### src/rtl/ifetch_ctrl.sv
// PC generation and instruction-bus control ahead of the fetch stage.
// Keeps one ibus request in flight, squashes stale responses after a redirect, and parks data during stalls.

package ifetch_pkg;
    typedef struct packed {
        logic        valid;
        logic [63:0] addr;
    } ibus_req_t;

    typedef struct packed {
        logic        addr_ok;
        logic        data_ok;
        logic [31:0] data;
    } ibus_resp_t;
endpackage

module ifetch_ctrl
    import ifetch_pkg::*;
#(
    parameter logic [63:0] RESET_PC = 64'h0000_0000_8000_0000
) (
    input  logic        clk,
    input  logic        reset,
    output ibus_req_t   ireq,
    input  ibus_resp_t  iresp,
    input  logic        redirect,
    input  logic [63:0] redirect_pc,
    input  logic        stall,
    output logic        out_valid,
    output logic [63:0] out_pc,
    output logic [31:0] out_instr,
    output logic        out_misalign
);

    typedef enum logic [1:0] {
        FETCH = 2'd0,
        HOLD  = 2'd1,
        DROP  = 2'd2
    } state_t;

    state_t      state;
    logic [63:0] pc;
    logic [63:0] pending_pc;
    logic [31:0] hold_instr;
    logic        misalign;
    logic        unused_addr_ok;

    assign misalign       = (pc[1:0] != 2'b00);
    assign unused_addr_ok = iresp.addr_ok;

    always_ff @(posedge clk) begin
        if (!reset) begin
            pc         <= RESET_PC;
            state      <= FETCH;
            pending_pc <= '0;
            hold_instr <= '0;
        end else begin
            unique case (state)
                FETCH: begin
                    if (misalign) begin
                        if (redirect)
                            pc <= redirect_pc;
                        else if (!stall)
                            pc <= pc + 64'd4;
                    end else if (iresp.data_ok) begin
                        if (redirect)
                            pc <= redirect_pc;
                        else if (stall) begin
                            hold_instr <= iresp.data;
                            state      <= HOLD;
                        end else
                            pc <= pc + 64'd4;
                    end else if (redirect) begin
                        // The bus cannot abort, so wait out the stale response first.
                        pending_pc <= redirect_pc;
                        state      <= DROP;
                    end
                end
                HOLD: begin
                    if (redirect) begin
                        pc    <= redirect_pc;
                        state <= FETCH;
                    end else if (!stall) begin
                        pc    <= pc + 64'd4;
                        state <= FETCH;
                    end
                end
                DROP: begin
                    if (iresp.data_ok) begin
                        pc    <= redirect ? redirect_pc : pending_pc;
                        state <= FETCH;
                    end else if (redirect)
                        pending_pc <= redirect_pc;
                end
                default: state <= FETCH;
            endcase
        end
    end

    // A redirect in the same cycle always suppresses the presented instruction.
    always_comb begin
        ireq.valid   = 1'b0;
        ireq.addr    = pc;
        out_valid    = 1'b0;
        out_pc       = pc;
        out_instr    = '0;
        out_misalign = misalign;
        if (reset) begin
            unique case (state)
                FETCH: begin
                    if (misalign) begin
                        out_valid = !redirect;
                    end else begin
                        ireq.valid = 1'b1;
                        out_valid  = iresp.data_ok && !redirect;
                        out_instr  = iresp.data;
                    end
                end
                HOLD: begin
                    out_valid = !redirect;
                    out_instr = hold_instr;
                end
                DROP: ireq.valid = 1'b1;
                default: ;
            endcase
        end
    end

endmodule

### config.mk
export PLATFORM = ihp-sg13g2
export DESIGN_NAME = ifetch_ctrl
export DESIGN_NICKNAME = d
export VERILOG_FILES = /design/src/rtl/ifetch_ctrl.sv
export SDC_FILE = /design/constraint.sdc
export NUM_CORES = 1
export LEC_CHECK = 0
export ABC_CLOCK_PERIOD_IN_PS = 2200
export BUFFER_PORTS_ARGS = -buffer_cell sg13g2_buf_2
export CORE_MARGIN = 24
export CORE_UTILIZATION = 35
export DETAILED_ROUTE_END_ITERATION = 8
export PLACE_DENSITY = 0.57
export SYNTH_ARGS = -nofsm -noshare
export SYNTH_HDL_FRONTEND = slang
export SYNTH_SLANG_ARGS = --single-unit
### constraint.sdc
create_clock -name clk -period 2.2 [get_ports clk]
set_clock_uncertainty 0.2 [all_clocks]
set_input_delay 0.22 -clock clk [delete_from_list [all_inputs] [get_ports clk]]
set_output_delay 0.22 -clock clk [all_outputs]
set_load 0.01 [all_outputs]
* Word-level counts from Yosys, hierarchy flattened
Index checks and enable logic that the tools add are counted.
** Word-level totals
- Output and inout port bits :: 163
- Word-level logic and storage cells :: 54
- Register bits after elaboration :: 162
** Cells by class
- Reduce and logical (&&, ||, !) cells :: 10
- Equal/unequal tests :: 9
- Add/subtract/negate cells :: 1
- Muxes and demuxes :: 28
- Bitwise operators :: 2
** Operators by type and width (number)
- two-way mux 64 bit :: 8
- one-hot mux 64 bit (3 select lines) :: 1
- one-hot mux 64 bit (2 select lines) :: 1
- adder 64 x 3 -> 64 bit, second input constant :: 1
- two-way mux 32 bit :: 2
- one-hot mux 32 bit (2 select lines) :: 1
- two-way mux 2 bit :: 8
- inequality test 3 bit, second input constant :: 5
- one-hot mux 2 bit (3 select lines) :: 1
- AND reduction 6 bit :: 1
- AND reduction 5 bit :: 1
- two-way mux 1 bit :: 4
- inequality test 2 bit, second input constant :: 2
- one-hot mux 1 bit (2 select lines) :: 2
- nonzero test 2 bit :: 2
- AND reduction 3 bit :: 1
- nonzero test 3 bit :: 1
- equality test 2 x 1 -> 1 bit, second input constant :: 1
- equality test 2 bit, second input constant :: 1
- logical NOT 2 bit :: 1
- inverter 1 bit :: 2
- AND reduction 2 bit :: 1
- logical AND 1 bit :: 1
- logical NOT 1 bit :: 1

* Logic depth before layout (Yosys ltp)
Gate-level depths: netlist of run 1.
- Depth in word-level cells :: 6
- Mapped depth :: 10
- Mapped depth without buffers :: 7

* Least setup slack after synthesis of run 1
Ideal clock, no wire load.
- Path kind :: register -> register
- From :: register pc[8], in the netlist out_pc[8]
- To :: register pc[30], in the netlist out_pc[30]
- Cell stages (with the launch flop) :: 8
- Arrival time :: 1.377 ns
- Period minus slack after synthesis :: 1.699 ns
- Buffers on the path :: 1
- Setup time :: 0.121 ns
- Slack :: 0.501 ns
- Cell sequence :: dfrbpq_1 -> nand4_1 -> nor4_2 -> and2_1 -> buf_1 -> nand4_1 -> and4_1 -> or3_1
** On the way
- Longest elaborated chain between the ends :: 6
** Ends and longest elaborated chain
- start: declaration :: line 42 : logic [63:0] pc;
- start signal: assignment :: line 62 : pc <= redirect_pc;
- start signal: assignment :: line 64 : pc <= pc + 64'd4;
- start signal: assignment :: line 67 : pc <= redirect_pc;
- adder 64 x 3 -> 64 bit * :: line 64, 72, 84
- two-way mux 64 bit * :: line 63, 68, 83
- two-way mux 64 bit * :: line 61, 66
- two-way mux 64 bit :: line 65 : end else if (iresp.data_ok) begin
- two-way mux 64 bit :: line 60 : if (misalign) begin
- one-hot mux 64 bit (3 select lines) * :: line 58 : unique case (state)
Every way passes the cells marked *; elsewhere a longest branch is shown, timed or not. The select of a mux whose other input is x is not followed.
A chain may end at the register's enable or synchronous reset.

* Worst setup path after layout of run 1
- From :: register pc[0], in the netlist out_pc[0]
- To :: output out_instr[17]
** On the way
- Longest elaborated chain between the ends :: 4
** Ends and longest elaborated chain
- nonzero test 2 bit :: line 48 : assign misalign = (pc[1:0] != 2'b00);
- two-way mux 32 bit :: line 111 : if (misalign) begin
- one-hot mux 32 bit (2 select lines) :: line 109 : unique case (state)
- two-way mux 32 bit :: line 108 : if (reset) begin
- end: declaration :: line 31 : output logic [31:0] out_instr,
Every way passes these cells.

==> run metrics, run 1 <==
status finished with violations; violated checks max-fanout violations; Clock Latency Late Sink 0.38 ns; delay of the slowest critical-path stage 0.26 ns; fin. max-slew vios 0; final period utilization 0.931; FF-to-FF path depth 9; Setup TNS Final 0 ns; CP Max Fanout 8; row cnt 60; multi-input logic area 8890 um^2; R2R Path End out_pc[47]; YS warnings 1; dpl cell area 21900 um^2; Ant. Diodes 0; Tightest Hold Check Type in -> reg; Post-CTS Setup Bufs 0; Starting Density 0.355; ratio of cells with drive above 1 in the final layout 0.181; most frequent CP cell buf_2; Max clock buf depth 3; pins over their fanout limit 1; Nets 1977; root buffer cell buf_8; FMAX 0.488 GHz; CTS buffer count 49; post-synthesis cell count 1320; gr ovfl total 0; WHS Path Cells 5; Reg-to-Reg Start out_pc[0]; CP Buf/Inv Count 4; total number of vias 10900; Synth cell types 31; Req. time, crit path 1.78 ns; Register Area 7940 um^2; Worst Setup Start Kind flip-flop; Taps Inserted 0; Port Buf Inserts 263; final core occ 0.481; DRT Wirelength 53.7 mm; Die Span X 277 um; Setup-failing EPs final 0; initial drt markers 672; worst reg2reg setup slack 0.19 ns; CTS clk-pin slew, worst paths 0.03 ns; CP Class reg -> out; Critical Path Slowest Stage Cell dfrbpq_1; hold path endpoint pending_pc[12]; syn_area_per_cell 13.9 um^2; Max-Cap Viols 0; worst slew pin tran 0.438 ns; Crit. End Element output port; CTS tree done; core area 51900 um^2; final hold viol count 0; maximum vdd drop 0.0132 V; area added between synthesis and finish 35.8%; delay-heaviest family, CP buffers and inverters; flop and latch count out of synthesis 162; Clock Sinks 162; Tmin final 2.05 ns; GP Congestion 0.573; pin count of the biggest net entering global routing 17; RSZ-0062 raised after global routing false; Fill cells 3192; post-route cell area 25000 um^2; antenna violations before repair 0; Hold Crit Start redirect_pc[12]; Die H 277 um; Area contributors post-synth dfrbpq_1, buf_1, a21oi_1; Top FF cell, synth dfrbpq_1; Yosys top cell area share 0.431; Cell Area, Synth 18400 um^2; first-pass GRT wire length 80.0 mm; CP cell instances nor2_2, inv_1, nor3_1, buf_2, buf_1, a22oi_1, nor2_1, buf_2; Worst slew margin 0.825; Leak Pwr 1.81 uW; Seq/Total Area, Yosys 0.431; First-pass DRT Iterations 5; antenna violation net count after detailed routing 0; WL/cell 28.6 um; Clock H-tree levels 5; Total GRT Usage 0.0903; Synth area leader dfrbpq_1; DP HPWL 42.5 mm; Ports 265; die area 76900 um^2; Residual DRC 0; vias in the first global route 11100; power per cell area 355 nW/um^2; Worst EP arrival 1.63 ns; post-DR vias/cell 5.82
[cells in the final DEF (no fill, tap or decap)]
master	Yosys	final
a21o_1	9	9
a21oi_1	149	149
a221oi_1	25	25
a22oi_1	59	59
and2_1	20	20
and3_1	9	9
and4_1	17	16
and4_2	0	1
buf_1	192	162
buf_16	0	16
buf_2	7	280
buf_4	1	1
buf_8	0	34
dfrbpq_1	162	162
dlygate4sd3_1	0	99
inv_1	22	24
mux2_1	28	28
mux2_2	1	1
nand2_1	131	131
nand2b_1	57	57
nand3_1	90	90
nand3b_1	10	10
nand4_1	31	31
nor2_1	117	116
nor2_2	1	2
nor2b_1	26	25
nor2b_2	0	1
nor3_1	54	54
nor3_2	1	1
nor4_1	20	20
nor4_2	2	2
o21ai_1	68	68
or2_1	7	7
or3_1	1	1
or4_1	2	2
tiehi	1	162
[cell families (layout without fill, tap and decap cells)]
family                 after synthesis  count (layout)  synth area share
AOI/OAI and AO/OA                  310             310             0.168
and+or+nand+nor                    596             596             0.286
DFF                                162             162             0.431
buffers and inverters              222             616            0.0864
muxes                               29              29            0.0287
other                                1             162          0.000394
[cells in the mapped netlist, types with 28 or more instances]
master,count
nor2_1,117
nand3_1,90
nand2b_1,57
a22oi_1,59
o21ai_1,68
buf_1,192
nand2_1,131
mux2_1,28
a21oi_1,149
dfrbpq_1,162
nand4_1,31
nor3_1,54
[per-layer routing]
layer / vias to the layer above / routed length, um / track usage / share of wire
Metal2: 4985 / 25900 / 0.207 / 0.48
Metal3: 285 / 25800 / 0.158 / 0.48
Metal5: - / 2 / 0 / 0.000037
Metal1: 5644 / - / - / -
Metal4: 2 / 1910 / 0.00117 / 0.036
[sequential cells by signal (all words and copies together) (netlist names)]
signal / flops
out_pc: 64
pending_pc: 64
hold_instr: 32
state: 2
[power breakdown]
group,switching [uW],internal (uW),total (uW)
registers,139,4250,4390
logic,720,573,1290
clock network,1040,2160,3200
total,1900,6980,8880
[timing repair]
item,in CTS,in global routing
hold endpoints to repair,117,0
gates resized for setup,0,7
endpoints found under the setup margin,0,43
hold buffers,99,0
[worst register-to-register path, stage by stage, from the launching register on]
cell and delay, ns:
dfrbpq_1 0.28, nor2_2 0.09, inv_1 0.12, a21oi_1 0.21
buf_1 0.16, nor3_1 0.32, buf_1 0.25, nand2_1 0.14
o21ai_1 0.07, nor4_1 0.05
[layout make-up]
type,instances,share of cell area
Multi-Input combinational cell,935,0.355
Sequential cell,162,0.317
Timing Repair Buffer,543,0.215
Clock buffer,49,0.0602
Tie cell,162,0.0470
Inverter,22,0.00479
Clock inverter,2,0.000435
[how the worst max path moves through the flow]
stage / start / end / slack, ns / depth (start not counted)
after floorplan: out_pc[8] / out_pc[30] / 0.50 / 7
after global placement: out_pc[8] / out_pc[62] / 0.21 / 8
after detailed placement: out_pc[0] / out_pc[59] / 0.17 / 10
after CTS: out_pc[0] / out_instr[30] / 0.002 / 8
after global routing: out_pc[0] / out_instr[13] / 0.002 / 8
final: out_pc[0] / out_instr[17] / 0.15 / 8
[stage by stage]
step	total power (uW)	setup slack, ns	instances	hold WS [ns]
after detailed placement	5600	0.167	1725	0.0849
after global routing	9230	0.00192	1875	0.0318
after CTS	8930	0.00197	1875	0.0144
final	8880	0.152	1875	0.0229
after global placement	5590	0.206	1724	0.0812
after floorplan	5070	0.501	1481	0.0757
(Power assumes the default switching activity.)
==> run 2, diff against run 1 <==
--- a/config.mk
+++ b/config.mk
@@ -5,7 +5,7 @@
 export SDC_FILE = /design/constraint.sdc
 export NUM_CORES = 1
 export LEC_CHECK = 0
-export ABC_CLOCK_PERIOD_IN_PS = 2200
+export ABC_CLOCK_PERIOD_IN_PS = 2600
 export BUFFER_PORTS_ARGS = -buffer_cell sg13g2_buf_2
 export CORE_MARGIN = 24
 export CORE_UTILIZATION = 35
==> constraint.sdc (replaced) <==
create_clock -name clk -period 2.6 [get_ports clk]
set_clock_uncertainty 0.2 [all_clocks]
set_input_delay 0.26 -clock clk [delete_from_list [all_inputs] [get_ports clk]]
set_output_delay 0.26 -clock clk [all_outputs]
set_load 0.01 [all_outputs]
==> run metrics, run 2 (same netlist as run 1, synthesis figures left out) <==
Hold Crit Start reset; CP Max Fanout 8 (unchanged); DP HPWL 42.5 mm (-0.10%); CTS clk-pin slew, worst paths 0.03 ns (about the same); Nets 1947 (-1.5%); Tightest Hold Check Type in -> reg; worst setup margin 0.232 ns (+0.0798 ns); Die H 277 um (unchanged); pin count of the biggest net entering global routing 17 (unchanged); delay of the slowest critical-path stage 0.23 ns (-0.03 ns); final hold viol count 0 (unchanged); vias in the first global route 11000 (-1.2%); WL/cell 28.9 um (+0.82%); Ports 265 (unchanged); Starting Density 0.355 (unchanged); Tmin final 2.37 ns; CP Buf/Inv Count 5 (+1); Setup TNS Final 0 ns (unchanged); violated checks max-fanout violations; FF-to-FF path depth 7 (-2); worst reg2reg setup slack 0.49 ns (+0.30 ns); total number of vias 10800 (-0.98%); DRT Wirelength 53.2 mm (-0.79%); commonest cells after routing, fill and taps aside buf_2, dfrbpq_1, tiehi; Max clock buf depth 3 (unchanged); Clock H-tree levels 5 (unchanged); fin. max-slew vios 0 (unchanged); GR Util Metal4 0.000559 (-0.000615); Total GRT Usage 0.0890 (-0.00131); row cnt 60 (unchanged); Taps Inserted 0 (unchanged); Metal3 routed WL 26.0 mm (+0.63%); GP Congestion 0.574 (+0.23%); Req. time, crit path 2.14 ns (+0.36 ns); CTS buffer count 49 (unchanged); post-DR vias/cell 5.86 (+0.63%); initial drt markers 671 (-0.15%); first-pass GRT wire length 78.8 mm (-1.6%); core area 51900 um^2 (unchanged); Clock Latency Late Sink 0.37 ns (about the same); Worst Setup Start Kind flip-flop; Fill cells 3189 (-0.094%); CP cell instances nor2_1, inv_1, nor3_1, buf_2, buf_1, buf_1, a22oi_1, nor2_1, buf_2; post-route cell area 24700 um^2 (-1.3%); root buffer cell buf_8; post-place setup slack 0.560 ns (+0.393 ns); Worst slew margin 0.817 (-0.00836); Ant. Diodes 0 (unchanged); Setup-failing EPs final 0 (unchanged); FMAX 0.422 GHz; Worst EP arrival 1.91 ns (+0.28 ns); power per cell area 303 nW/um^2 (-15%); DRT Metal2 WL 25.6 mm (-1.3%); delay-heaviest family, CP buffers and inverters; commonest non-fill, non-tap cell in the layout buf_2; worst slew pin tran 0.459 ns (+0.0210 ns); Leak Pwr 1.82 uW (+0.79%); antenna violations before repair 0 (unchanged); RSZ-0062 raised after global routing false; die area 76900 um^2 (unchanged); WHS Path Cells 3 (-2); Metal2 usage 0.202 (-0.00542); Post-CTS Setup Bufs 0 (unchanged); WL Metal4 1.66 mm (-13%); final period utilization 0.911; Top Usage Layer GRT Metal2; Crit. End Element output port; CTS tree done; hold path endpoint out_pc[1]; Setup crit start out_pc[0]; First-pass DRT Iterations 5 (unchanged); area added between synthesis and finish 34.1%; ratio of cells with drive above 1 in the final layout 0.175 (-0.00573); Clock Sinks 162 (unchanged); CP Class reg -> out; total power 7490 uW (-16%); Residual DRC 0 (unchanged); dpl cell area 21700 um^2 (-0.92%); R2R Path End out_pc[55]; GR Util Metal3 0.158 (about the same); Max-Cap Viols 0 (unchanged); gr ovfl total 0 (unchanged); pins over their fanout limit 1 (unchanged); status finished with violations; Die Span X 277 um (unchanged); Port Buf Inserts 263 (unchanged); antenna violation net count after detailed routing 0 (unchanged); final core occ 0.475 (-0.00604); maximum vdd drop 0.00476 V (-64%); Reg-to-Reg Start out_pc[8]; Critical Path Slowest Stage Cell dfrbpq_1
-- run 2: power breakdown --
group / total (uW) / internal, uW / switching [uW]
clock: 2700 / 1830 / 873
sequential: 3720 / 3600 / 122
combinational: 1070 / 467 / 602
-- run 2: how the worst max path moves through the flow --
stage | endpoint | slack, ns | cells past startpoint
after floorplan | out_pc[30] | 0.90 | 7
after detailed placement | out_pc[35] | 0.56 | 7
final | out_instr[29] | 0.23 | 9
after global placement | out_pc[35] | 0.60 | 7
after CTS | out_instr[29] | 0.17 | 9
after global routing | out_instr[30] | 0.04 | 9
-- run 2: through the flow --
stage,hold slack (ns),std cells
global route,0.0236,1845
global placement,0.0843,1701
finish,0.0175,1845
CTS,0.00855,1845
detailed placement,0.0878,1701
floorplan,0.0757,1481
-- run 2: layout make-up --
type | count | area, um^2 | area share
multi-input cells | 935 | 8880 | 0.360
clock buffers | 49 | 1500 | 0.0609
inverters | 22 | 120 | 0.00485
clock inverters | 2 | 10.9 | 0.000441
tie cells | 162 | 1180 | 0.0476
repair buffers | 513 | 5070 | 0.205
flip-flops and latches | 162 | 7940 | 0.321
-- run 2: timing repair --
item,CTS,global route
hold buffers,93,0
resized for setup,0,1
endpoints found under the setup margin,0,1
hold endpoints to repair,103,0
-- run 2: tightest hold or removal path: cells and delay by family --
family                 cells  cell delay (ns)
buffers and inverters      2             0.21
and+or+nand+nor            1             0.08
-- run 2: layer usage --
| metal | vias to the layer above | share of wire |
|---|---|---|
| Metal1 | 5578 | - |
| Metal2 | 4948 | 0.48 |
| Metal3 | 277 | 0.49 |
| Metal4 | 6 | 0.031 |
| Metal5 | - | 0.00019 |
==> run 3, diff against run 2 <==
--- a/config.mk
+++ b/config.mk
@@ -10,6 +10,7 @@
 export CORE_MARGIN = 24
 export CORE_UTILIZATION = 35
 export DETAILED_ROUTE_END_ITERATION = 8
+export MAX_ROUTING_LAYER = Metal4
 export PLACE_DENSITY = 0.57
 export SYNTH_ARGS = -nofsm -noshare
 export SYNTH_HDL_FRONTEND = slang
==> run metrics, run 3 (same netlist as run 1, synthesis figures left out) <==
status finished with violations; violated checks max-fanout violations; row cnt 60 (unchanged); Nets 1947 (unchanged); antenna violations before repair 0 (unchanged); Starting Density 0.355 (unchanged); gr ovfl total 0 (unchanged); dpl cell area 21700 um^2 (unchanged); power per cell area 303 nW/um^2 (about the same); WL/cell 28.8 um (about the same); post-DR vias/cell 5.83 (-0.47%); maximum vdd drop 0.00478 V (+0.50%); Ant. Diodes 0 (unchanged); Setup-failing EPs final 0 (unchanged); commonest cells after routing, fill and taps aside buf_2, dfrbpq_1, tiehi; root buffer cell buf_8; DRT Wirelength 53.2 mm (about the same); pin count of the biggest net entering global routing 17 (unchanged); Total GRT Usage 0.123 (+0.0340); Ports 265 (unchanged); GP Congestion 0.718 (+25%); Worst EP arrival 1.92 ns (about the same); Clock H-tree levels 5 (unchanged); First-pass DRT Iterations 5 (unchanged); final period utilization 0.915 (+0.00363); Die Span X 277 um (unchanged); core area 51900 um^2 (unchanged); RSZ-0062 raised after global routing false; total power 7480 uW (about the same); CTS buffer count 49 (unchanged); first-pass GRT wire length 78.9 mm (+0.25%); Tightest Hold Check Type in -> reg; area added between synthesis and finish 34.1% (unchanged); pins over their fanout limit 1 (unchanged); post-route cell area 24700 um^2 (unchanged); Port Buf Inserts 263 (unchanged); Crit. End Element output port; Die H 277 um (unchanged); FMAX 0.421 GHz (-0.40%); CTS tree done; Setup TNS Final 0 ns (unchanged); ratio of cells with drive above 1 in the final layout 0.175 (unchanged); Cells after DPL 1701 (unchanged); Clock Sinks 162 (unchanged); vias in the first global route 11100 (+0.69%); Max clock buf depth 3 (unchanged); die area 76900 um^2 (unchanged); worst slew pin tran 0.455 ns (-0.00406 ns); Leak Pwr 1.82 uW (unchanged); Clock Latency Late Sink 0.37 ns (about the same); Worst slew margin 0.818 (+0.00162); final hold viol count 0 (unchanged); Final Non-Filler Cells 1845 (unchanged); initial drt markers 677 (+0.89%); Req. time, crit path 2.14 ns (about the same); DP HPWL 42.5 mm (unchanged); antenna violation net count after detailed routing 0 (unchanged); fin. max-slew vios 0 (unchanged); CTS clk-pin slew, worst paths 0.03 ns (about the same); Residual DRC 0 (unchanged); Taps Inserted 0 (unchanged); Tmin final 2.38 ns (+0.00943 ns); commonest non-fill, non-tap cell in the layout buf_2; Worst Setup Start Kind flip-flop; CP Class reg -> out; Max-Cap Viols 0 (unchanged); CP Max Fanout 8 (unchanged); total number of vias 10800 (-0.47%)
[run 3: worst paths after layout]
kind	from	endpoint	slack, ns	cells past startpoint
worst max-delay path	out_pc[0]	out_instr[29]	0.22	9
worst min register to register	pending_pc[53]	pending_pc[53]	0.10	2
worst min-delay path	reset	out_pc[1]	0.02	3
worst max register to register	out_pc[8]	out_pc[55]	0.50	7
[run 3: repair_timing]
action / CTS / global route
hold buffers: 93 / 0
endpoints found under the setup margin: 0 / 1
endpoints found under the hold margin: 103 / 0
setup buffers: 0 / 0
resized for setup: 0 / 1
[run 3: cell type report]
| class | count | area [um^2] |
|---|---|---|
| Clock buffer | 49 | 1500 |
| Clock inverter | 2 | 10.9 |
| Fill cell | 3189 | 27200 |
| Inverter | 22 | 120 |
| Multi-Input combinational cell | 935 | 8880 |
| Sequential cell | 162 | 7940 |
| Tie cell | 162 | 1180 |
| Timing Repair Buffer | 513 | 5070 |
[run 3: metrics by stage]
step	utilization	hold WS, ns	worst slack [ns]
global route	0.475	0.0235	0.0332
finish	0.475	0.0198	0.222
CTS	0.475	0.00855	0.175
global placement	0.417	0.0843	0.595
floorplan	-	0.0757	0.901
detailed placement	0.417	0.0878	0.560
[run 3: critical path: stages (launching register included)]
cell      delay (ns)
dfrbpq_1        0.23
nor2_1          0.16
inv_1           0.12
nor3_1          0.21
buf_2           0.19
buf_1           0.16
buf_1           0.20
a22oi_1         0.12
nor2_1          0.07
buf_2           0.10
[run 3: power by group]
part	switching, uW	total (uW)	internal (uW)
combinational	602	1070	467
clock	866	2690	1830
sequential	122	3720	3600
total	1590	7480	5890
[run 3: layer usage]
layer	GRT usage	share of wire	vias up	wire, um
Metal3	0.158	0.49	259	25900
Metal5	-	0	-	0
Metal4	0.000559	0.027	0	1450
Metal1	-	-	5579	-
Metal2	0.202	0.49	4920	25900
